## src/rtl/fetch_pkg.sv

```systemverilog
// Shared fetch-stage types and constants: FSM encoding, datapath width, PC step and NOP encoding.
package fetch_pkg;

   localparam int unsigned XLEN = 32;

   localparam logic [XLEN-1:0] RESET_PC_DEF = 32'h0000_0000;
   localparam logic [XLEN-1:0] NOP_INSTR    = 32'h0000_0013;
   localparam logic [XLEN-1:0] PC_STEP      = 32'd4;

   typedef enum logic [1:0] {
      FETCH = 2'd0,
      HOLD  = 2'd1,
      DROP  = 2'd2
   } fetch_state_t;

   // Word-align a redirect target.
   function automatic logic [XLEN-1:0] align_word(input logic [XLEN-1:0] addr);
      return {addr[XLEN-1:2], 2'b00};
   endfunction

endpackage

```

## src/rtl/fetch_stage.sv

```systemverilog
// Instruction-fetch stage: owns the PC, fetches over a req/ready handshake and feeds IF/ID,
// absorbing stalls, branch redirects and variable memory latency with NOP bubbles.
module fetch_stage #(
   parameter logic [31:0] RESET_PC  = fetch_pkg::RESET_PC_DEF,
   parameter logic [31:0] NOP_INSTR = fetch_pkg::NOP_INSTR
) (
   input  logic        clk,
   input  logic        reset,
   input  logic        stall,
   input  logic        redirect_valid,
   input  logic [31:0] redirect_pc,
   output logic        imem_req,
   output logic [31:0] imem_addr,
   input  logic        imem_ready,
   input  logic [31:0] imem_rdata,
   output logic [31:0] pc_out,
   output logic [31:0] pc_plus4_out,
   output logic [31:0] instruction_out,
   output logic        valid_out,
   output logic        flush_out
);
   import fetch_pkg::*;

   fetch_state_t    state_q, state_d;
   logic [XLEN-1:0] pc_q, pc_d;
   logic [XLEN-1:0] hold_q, hold_d;
   logic [XLEN-1:0] pc_plus4;

   assign pc_plus4 = pc_q + PC_STEP;

   always_ff @(posedge clk or posedge reset) begin
      if (reset) begin
         state_q <= FETCH;
         pc_q    <= RESET_PC;
         hold_q  <= '0;
      end else begin
         state_q <= state_d;
         pc_q    <= pc_d;
         hold_q  <= hold_d;
      end
   end

   // Redirect wins over everything; a response still in flight must be dropped.
   always_comb begin
      state_d = state_q;
      pc_d    = pc_q;
      hold_d  = hold_q;
      if (redirect_valid) begin
         pc_d = align_word(redirect_pc);
         if (!imem_ready && (state_q != HOLD)) begin
            state_d = DROP;
         end else begin
            state_d = FETCH;
         end
      end else begin
         case (state_q)
            FETCH: begin
               if (imem_ready) begin
                  if (stall) begin
                     hold_d  = imem_rdata;
                     state_d = HOLD;
                  end else begin
                     pc_d = pc_plus4;
                  end
               end
            end
            HOLD: begin
               if (!stall) begin
                  pc_d    = pc_plus4;
                  state_d = FETCH;
               end
            end
            DROP: begin
               if (imem_ready) begin
                  state_d = FETCH;
               end
            end
            default: state_d = FETCH;
         endcase
      end
   end

   always_comb begin
      imem_req        = (state_q != HOLD);
      instruction_out = NOP_INSTR;
      valid_out       = 1'b0;
      if ((state_q == FETCH) && imem_ready) begin
         instruction_out = imem_rdata;
         valid_out       = 1'b1;
      end else if (state_q == HOLD) begin
         instruction_out = hold_q;
         valid_out       = 1'b1;
      end
   end

   assign imem_addr    = pc_q;
   assign pc_out       = pc_q;
   assign pc_plus4_out = pc_plus4;
   assign flush_out    = redirect_valid;

endmodule

```

## config.mk

```make
export PLATFORM = asap7
export DESIGN_NAME = fetch_stage
export DESIGN_NICKNAME = d
export VERILOG_FILES = /design/src/rtl/fetch_pkg.sv /design/src/rtl/fetch_stage.sv
export SDC_FILE = /design/constraint.sdc
export NUM_CORES = 1
export LEC_CHECK = 0
export BUFFER_PORTS_ARGS = -buffer_cell BUFx2_ASAP7_75t_R
export CORE_MARGIN = 1.2
export CORE_UTILIZATION = 31
export CORNER = TC
export DETAILED_ROUTE_END_ITERATION = 16
export PLACE_DENSITY = 0.59
export SLEW_MARGIN = 20
export SYNTH_ARGS = -nofsm -noshare
export SYNTH_HDL_FRONTEND = slang
export SYNTH_SLANG_ARGS = --single-unit
```

## constraint.sdc

```tcl
# times in ps, capacitances in fF
create_clock -name clk -period 380 [get_ports clk]
set_input_delay 38 -clock clk [delete_from_list [all_inputs] [get_ports clk]]
set_output_delay 38 -clock clk [all_outputs]
set_load 2 [all_outputs]
```

==> results of run 1 <==
## logic make-up after synthesis
family / after synthesis / synth area share [%]
buffers and inverters: 145 / 13.3
AND/OR/NAND/NOR: 131 / 19.0
XOR/XNOR: 34 / 8.41
AO/OA/AOI/OAI: 123 / 21.5
flip-flops: 64 / 37.4
other: 2 / 0.135
adder cells (fa/ha/maj): 1 / 0.202
## sequential cells by signal (all words and copies together) (netlist names)
| name | cells |
|---|---|
| hold_q | 32 |
| imem_addr | 30 |
| state_q | 2 |
## worst register-to-register path, stage delays in order, from the launching register on
cell and delay [ps]:
DFFASRHQNx1 63, OR5x1 55, OR4x1 48, BUFx6f 27
OR3x1 37, BUFx3 25, OR5x1 46, OA211x2 36
## metal layers
metal	up-vias	track usage (%)
M6	0	0
M3	425	13.5
M2	3087	16.9
M7	-	0
M1	2152	-
M5	0	2.46
M4	87	3.45
## area by class of cell
class | count | share of cell area (%)
clock buffers | 15 | 2.02
clock inverters | 1 | 0.0810
inverters | 73 | 3.58
multi-input cells | 289 | 35.6
flip-flops and latches | 64 | 27.0
well taps | 104 | 3.37
tie cells | 70 | 3.40
repair buffers | 276 | 25.0
## synthesized netlist by cell type
cell type and n:
AND3x1 6, NAND3x1 3, OA22x2 7, AO22x1 1, XNOR2x2 33, DFFASRHQNx1 64, AO21x1 11, MAJx2 1
TIEHIx1 1, AOI21x1 1, OR2x2 16, NAND2x1 43, AO32x1 29, OA21x2 49, NOR2x1 9, OR5x1 8
BUFx3 1, OAI22x1 5, INVx1 73, XOR2x2 1, OA211x2 9, AND4x1 1, AND2x2 9, BUFx2 69
NOR3x1 2, OR3x1 16, AOI22x1 4, AO221x1 1, TIELOx1 1, OAI21x1 5, OR4x1 18, AO211x2 1
BUFx6f 2
## worst paths after layout
| check | startpoint | endpoint | slack (ps) | cells after the start |
|---|---|---|---|---|
| min | reset | imem_addr[8] | 2 | 2 |
| min reg2reg | hold_q[6] | hold_q[6] | 70 | 2 |
| max in group asynchronous | reset | hold_q[3] | 271 | 3 |
| max reg2reg | imem_addr[5] | imem_addr[25] | 38 | 7 |
| min in group clk | imem_ready | state_q[1] | 6 | 3 |
| max | imem_addr[5] | pc_plus4_out[31] | -26 | 6 |
## per-stage QoR
stage / setup WS, ps / power (W)
5_1_grt: -37.4 / 0.000710
3_3_place_gp: 17.6 / 0.000507
6_report: -26.0 / 0.000682
3_5_place_dp: 14.5 / 0.000508
2_1_floorplan: 6.39 / 0.000434
4_1_cts: -31.4 / 0.000683
## timing repair
action / in CTS / in global routing
hold buffers: 36 / 1
setup endpoints to repair: 20 / 21
pin swaps: 14 / 11
hold endpoints to repair: 36 / 1
resized for setup: 36 / 10
setup buffers: 10 / 7
## power by group
part | total, W | internal, W | switching [W]
combinational | 0.000283 | 0.000150 | 0.000133
clock | 0.000158 | 0.0000879 | 0.0000701
sequential | 0.000241 | 0.000215 | 0.0000258
==> flow_summary.toml, run 1 <==
[global_routing]
track_usage_pct = 7.38
grt_max_degree = 65
grt_pass1_wl_um = 2740
grt_pass1_vias = 5463
grt_overflow = 0

[cts]
clkSinkCount = 64
insertion_delay_ps = 63
clk_path_buf_depth = 2
cts_buffers = 9
cts_tree = "built"
root_buffer = "BUFx4"
clkTransAtPathRegs_ps = 20
htree_levels = 3

[place]
gp_congestion = 0.546
place.detailed.hpwl_um = 1290
place_area_sq_um = 82.2
dp.cells = 822
io_buffers = 191

[yosys]
yosysTopAreaCellShare_pct = 37.4
synth_cell_types = 33
syn_avg_cell_area_sq_um = 0.130
netlist_instances = 500
synth-seq-cells = 64
synthTopCellsByArea = "DFFASRHQNx1 (37%), XNOR2x2 (8.2%), BUFx2 (7.8%), OA21x2 (7.7%), NAND2x1 (5.8%)"
synth_seq_area_share_pct = 37.4
yosysWarnings = 1
syn-cell-area_sq_um = 64.8
yosys.area.top_type = "DFFASRHQNx1"

[die]
num_io_pins = 200
dieHeight_um = 16.9
core.rowCount = 52
die-area_sq_um = 284
coreArea_sq_um = 202
start_util_pct = 32.1
die_w_um = 16.9

[critical_path]
crit_required_ps = 342
crit_type = "reg -> out"
start_kind = "flip-flop"
critPathBufInv = 1
cp_top_family = "simple AND/OR/NAND/NOR gates"
setup.worst_path.end_class = "output port"
slowest_stage = "DFFASRHQNx1"
cp_cell_sequence = "OR5x1 > OR4x1 > OR4x2 > NOR3x1 > XNOR2x2 > BUFx3"
cpPeakStageDelay_ps = 63
critPathArrivalTime_ps = 368
crit_fanout = 4

[routing]
vias = 5751
wl_m3_um = 765
wl_um = 1770
vias_per_cell = 6.45
wire_per_inst_um = 1.98
drt.antenna.violating_nets = 0
dr_wl_m4_um = 219
dr.pass1.iters = 4
highest_layer = "M5"
wl_m2_um = 701
drc_errors = 0
drt-initial-drc-count = 131

[sta]
tightest_slew_ps = 147
finalHoldViolCount = 0
setup_ws_ps = -26.0
max_slew_margin_pct = 53.9
finalCriticalPeriod_ps = 406
max_freq_mhz = 2460
period_share_pct = 107
drv_slew = 0
setup_violations = 19
tns_ps = -279
skew_ps = 4.54
grt_setup_unrepaired = "yes"
hold_slack_ps = 1.85

[worst_hold_path]
min_path_type = "in -> async"

[layout]
final_cell_area_sq_um = 90.0
nets = 852
layout_common_cells = "BUFx2 (210), INVx1 (71), DFFASRHQNx1 (64), TIEHIx1 (64), OA21x2 (49)"
syn_to_final_growth_pct = 38.9
final_layout_size_suffix_gt1_share_pct = 53.4
multi_input_area_sq_um = 32.0
mostFrequentLayoutCell = "BUFx2"
fillers = 1067
num_antenna_cells = 0
seq_area_sq_um = 24.3
instances_no_fill = 892
final_util_pct = 44.6

[job]
maxCapViolCount = 0

[pwr]
p_per_area_nw_per_um2 = 7580
ir_worst_vdd_uv = 2170
p_leak_nw = 68.8

[run_status]
outcome = "finished with violations"
violations = "negative setup slack"
No activity file was read; power rests on OpenSTA's default activity.
==> inputs of run 2 (changes only) <==
clock period = 450 ps   (was 380 ps; I/O delays follow)
==> flow_summary.toml, run 2 (synthesis gave the netlist of run 1 again) <==
[layout]
nets = 799
fillers = 1033
syn_to_final_growth_pct = 29.8
regMostFlops = "hold_q"
instances_no_fill = 839
num_antenna_cells = 0
largest_reg_flops = 32
final_util_pct = 41.7
layout_common_cells = "BUFx2 (196), INVx1 (71), DFFASRHQNx1 (64), TIEHIx1 (64), OA21x2 (49)"
final_layout_size_suffix_gt1_share_pct = 50.2
mostFrequentLayoutCell = "BUFx2"

[sta]
max_slew_margin_pct = 36.8
setup_violations = 0
max_freq_mhz = 2280
tightest_slew_ps = 202
skew_ps = 4.91
finalHoldViolCount = 0
finalCriticalPeriod_ps = 438
hold_slack_ps = 5.65
period_share_pct = 97.3
drv_slew = 0

[global_routing]
grt_pass1_vias = 5084
track_usage_pct = 7.16
grt_overflow = 0
grt_max_degree = 51
grt_pass1_wl_um = 2630

[routing]
dr.pass1.iters = 4
vias = 5545
drt.antenna.violating_nets = 0
wire_per_inst_um = 2.06
dr_wl_m4_um = 220
wl_um = 1730
vias_per_cell = 6.61
wl_m2_um = 698
drc_errors = 0
wl_m3_um = 750
drt-initial-drc-count = 106

[die]
start_util_pct = 32.1
core.rowCount = 52
dieHeight_um = 16.9
die_w_um = 16.9
num_io_pins = 200
die-area_sq_um = 284
coreArea_sq_um = 202

[critical_path]
r2r_slack_ps = 108
rr_endpoint = "imem_addr[25]"
rr_startpoint = "imem_addr[6]"
cpPeakStageDelay_ps = 73
cp_cell_sequence = "OR4x1 > OR5x1 > OR4x2 > NOR3x1 > XNOR2x2 > BUFx2"
start_kind = "flip-flop"
crit_fanout = 8
setup.worst_path.end_class = "output port"
crit_type = "reg -> out"
critPathArrivalTime_ps = 393
ff2ff_path_depth = 6
crit_end = "pc_plus4_out[31]"
startpoint = "imem_addr[20]"
crit_required_ps = 405
slowest_stage = "DFFASRHQNx1"

[job]
maxCapViolCount = 0

[cts]
cts_tree = "built"
clkSinkCount = 64
cts_buffers = 9
root_buffer = "BUFx4"
clkTransAtPathRegs_ps = 22
clk_path_buf_depth = 2
insertion_delay_ps = 63
htree_levels = 3

[pwr]
p_leak_nw = 59.2
p_per_area_nw_per_um2 = 6630
ir_worst_vdd_uv = 1410

[place]
place.detailed.hpwl_um = 1260
dp.cells = 803
gp_congestion = 0.536
io_buffers = 191

[worst_hold_path]
min_path_type = "in -> reg"

[run_status]
outcome = "finished clean"
run 2: area by class of cell:
type	instances	area [sq um]	share of cell area, %
clock buffers	15	1.79	2.13
tie cells	70	3.06	3.64
clock inverters	1	0.0875	0.104
multi-input cells	289	31.9	37.9
flip-flops and latches	64	24.3	28.8
repair buffers	223	16.8	20.0
well taps	104	3.03	3.60
inverters	73	3.22	3.83
run 2: worst max-delay path, delay by kind of cell (launching register included):
| kind | cells | cell delay (ps) |
|---|---|---|
| XOR/XNOR | 1 | 39 |
| buffers and inverters | 1 | 22 |
| AND/OR/NAND/NOR | 4 | 192 |
| flip-flops | 1 | 73 |
run 2: how the worst min path moves through the flow:
stage,start,end,slack (ps),cells past startpoint
after floorplan,stall,state_q[0],47,1
after global placement,hold_q[16],hold_q[16],70,2
after detailed placement,hold_q[5],hold_q[5],70,2
after global routing,imem_rdata[4],hold_q[4],0.6,2
after CTS,redirect_pc[3],imem_addr[3],0.2,2
final,imem_rdata[4],hold_q[4],6,2
run 2: per-stage QoR:
step	total power [W]	setup slack, ps	setup TNS [ps]	instance area [sq um]
global route	0.000580	-0.279	-0.279	84.1
floorplan	0.000367	69.4	0	67.8
detailed placement	0.000422	63.2	0	80.5
CTS	0.000558	0.566	0	83.0
global placement	0.000420	65.7	0	80.5
finish	0.000558	12.3	0	84.1
run 2: routing by layer:
metal / track usage [%] / part of all wire, %
M5: 2.13 / 3.6
M4: 3.62 / 13
M2: 16.7 / 40
M3: 12.8 / 43
M7: 0 / 0
M6: 0 / 0
run 2: report_power, final:
group,internal (W),total [W],switching (W)
sequential,0.000182,0.000205,0.0000232
clock,0.0000725,0.000133,0.0000605
combinational,0.000113,0.000220,0.000107
run 2: repair_timing:
action | in CTS | in global routing
hold endpoints to repair | 0 | 3
setup buffers | 7 | 10
endpoints found under the setup margin | 5 | 5
hold buffers | 0 | 3
pin swaps | 0 | 1
resized for setup | 1 | 1
==> inputs of run 3 (changes only) <==
--- a/config.mk
+++ b/config.mk
@@ -7,3 +7,3 @@
 export LEC_CHECK = 0
-export BUFFER_PORTS_ARGS = -buffer_cell BUFx2_ASAP7_75t_R
+export BUFFER_PORTS_ARGS = -buffer_cell BUFx3_ASAP7_75t_R
 export CORE_MARGIN = 1.2
==> constraint.sdc (replaced) <==
# times in ps, capacitances in fF
create_clock -name clk -period 450 [get_ports clk]
set_input_delay 90 -clock clk [delete_from_list [all_inputs] [get_ports clk]]
set_output_delay 90 -clock clk [all_outputs]
set_load 2 [all_outputs]
==> flow_summary.toml, run 3 (synthesis gave the netlist of run 1 again) <==
[run_status]
outcome = "finished with violations"
violations = "negative setup slack"

[layout]
layout_common_cells = "BUFx3 (222), INVx1 (71), DFFASRHQNx1 (64), TIEHIx1 (64), OA21x2 (49)"
syn_to_final_growth_pct = 38.5
fillers = 1018
largest_reg_flops = 32
multi_input_area_sq_um = 32.0
num_antenna_cells = 0
mostFrequentLayoutCell = "BUFx3"
final_cell_area_sq_um = 89.8
nets = 820
seq_area_sq_um = 24.3
final_layout_size_suffix_gt1_share_pct = 51.7
regMostFlops = "hold_q"

[die]
start_util_pct = 32.1
die-area_sq_um = 284
coreArea_sq_um = 202
num_io_pins = 200
dieHeight_um = 16.9
die_w_um = 16.9
core.rowCount = 52

[critical_path]
ff2ff_path_depth = 6
rr_startpoint = "imem_addr[16]"
setup.worst_path.end_class = "output port"
rr_endpoint = "imem_addr[30]"
critPathArrivalTime_ps = 373
r2r_slack_ps = 104
crit_required_ps = 360
crit_type = "reg -> out"
start_kind = "flip-flop"
startpoint = "imem_addr[11]"
crit_fanout = 7

[global_routing]
grt_overflow = 0
grt_max_degree = 51
track_usage_pct = 7.31
grt_pass1_vias = 5269
grt_pass1_wl_um = 2710

[worst_hold_path]
worstHoldStart = "stall"
min_path_type = "in -> reg"
hold_depth = 2
hold_path_end = "state_q[0]"

[cts]
cts_buffers = 9
clkSinkCount = 64
cts_hold_buf = 0
cts_tree = "built"
insertion_delay_ps = 62
htree_levels = 3
root_buffer = "BUFx4"
clk_path_buf_depth = 2
clkTransAtPathRegs_ps = 20

[sta]
tightest_slew_ps = 183
period_share_pct = 103
setup_ws_ps = -12.9
setup_violations = 11
max_freq_mhz = 2160
skew_ps = 4.29
grt_setup_unrepaired = "yes"
finalHoldViolCount = 0
drv_slew = 0
max_slew_margin_pct = 42.9
finalCriticalPeriod_ps = 463

[routing]
wl_m3_um = 767
drc_errors = 0
dr.pass1.iters = 4
wl_m2_um = 697
drt-initial-drc-count = 123
wire_per_inst_um = 2.06
dr_wl_m4_um = 229
vias = 5648
vias_per_cell = 6.59
drt.antenna.violating_nets = 0
wl_um = 1770

[place]
io_buffers = 191
pre_cts_ws_ps = 29.2
place.detailed.hpwl_um = 1290
gp_congestion = 0.543
place_area_sq_um = 84.6

[job]
maxCapViolCount = 0

[pwr]
p_leak_nw = 72.9
p_seq_share_pct = 35.7
power_w = 0.000570
switching_share_pct = 33.2
p_per_area_nw_per_um2 = 6350
net-switching-power_w = 0.000190
ir_worst_vdd_uv = 1260
power_frac_comb_pct = 43.6
p_clk_share_pct = 20.7
internal-power_w = 0.000381
## run 3: final cells by class
| type | count | share of cell area [%] |
|---|---|---|
| tie cells | 70 | 3.41 |
| clock buffers | 13 | 1.72 |
| multi-input cells | 289 | 35.7 |
| inverters | 73 | 3.59 |
| flip-flops and latches | 64 | 27.0 |
| repair buffers | 244 | 25.2 |
| well taps | 104 | 3.38 |
## run 3: how the worst max path moves through the flow
stage | cells past startpoint | to
floorplan | 7 | pc_plus4_out[31]
global placement | 7 | pc_plus4_out[25]
detailed placement | 7 | pc_plus4_out[25]
CTS | 6 | pc_plus4_out[31]
global route | 7 | pc_plus4_out[25]
finish | 7 | pc_plus4_out[25]
## run 3: power groups by stage
stage	clock network, W	logic, W	registers [W]
3_5_place_dp	0	0.000238	0.000208
3_3_place_gp	0	0.000237	0.000208
2_1_floorplan	0	0.000158	0.000208
4_1_cts	0.000120	0.000248	0.000204
5_1_grt	0.000125	0.000261	0.000205
6_report	0.000118	0.000249	0.000203
## run 3: through the flow
step	cells	utilization (%)	setup TNS, ps	hold slack (ps)
after global placement	817	41.9	0	69.8
final	857	44.5	-61.8	46.4
after global routing	857	44.5	-224	42.9
after floorplan	568	-	0	69.0
after detailed placement	817	41.9	0	70.3
after CTS	850	44.1	-86.2	44.5
## run 3: layer usage
| layer | part of all wire [%] | global-route usage [%] |
|---|---|---|
| M7 | 0 | 0 |
| M6 | 0 | 0 |
| M5 | 4.1 | 2.25 |
| M4 | 13 | 3.76 |
| M3 | 43 | 13.1 |
| M2 | 39 | 16.9 |
## run 3: worst max-delay path, cell delays in order, from the launching register on
cell         delay [ps]
DFFASRHQNx1          62
OR5x1                57
OR4x1                51
BUFx6f               26
OR3x2                42
NOR2x1               17
XNOR2x2              38
BUFx6f               18
## run 3: repair_timing
action / 4_1_cts / 5_1_grt
resized for setup: 24 / 5
setup endpoints to repair: 18 / 19
setup buffers: 19 / 8
pin swaps: 15 / 12
hold endpoints to repair: 0 / 0
gates cloned: 1 / 0
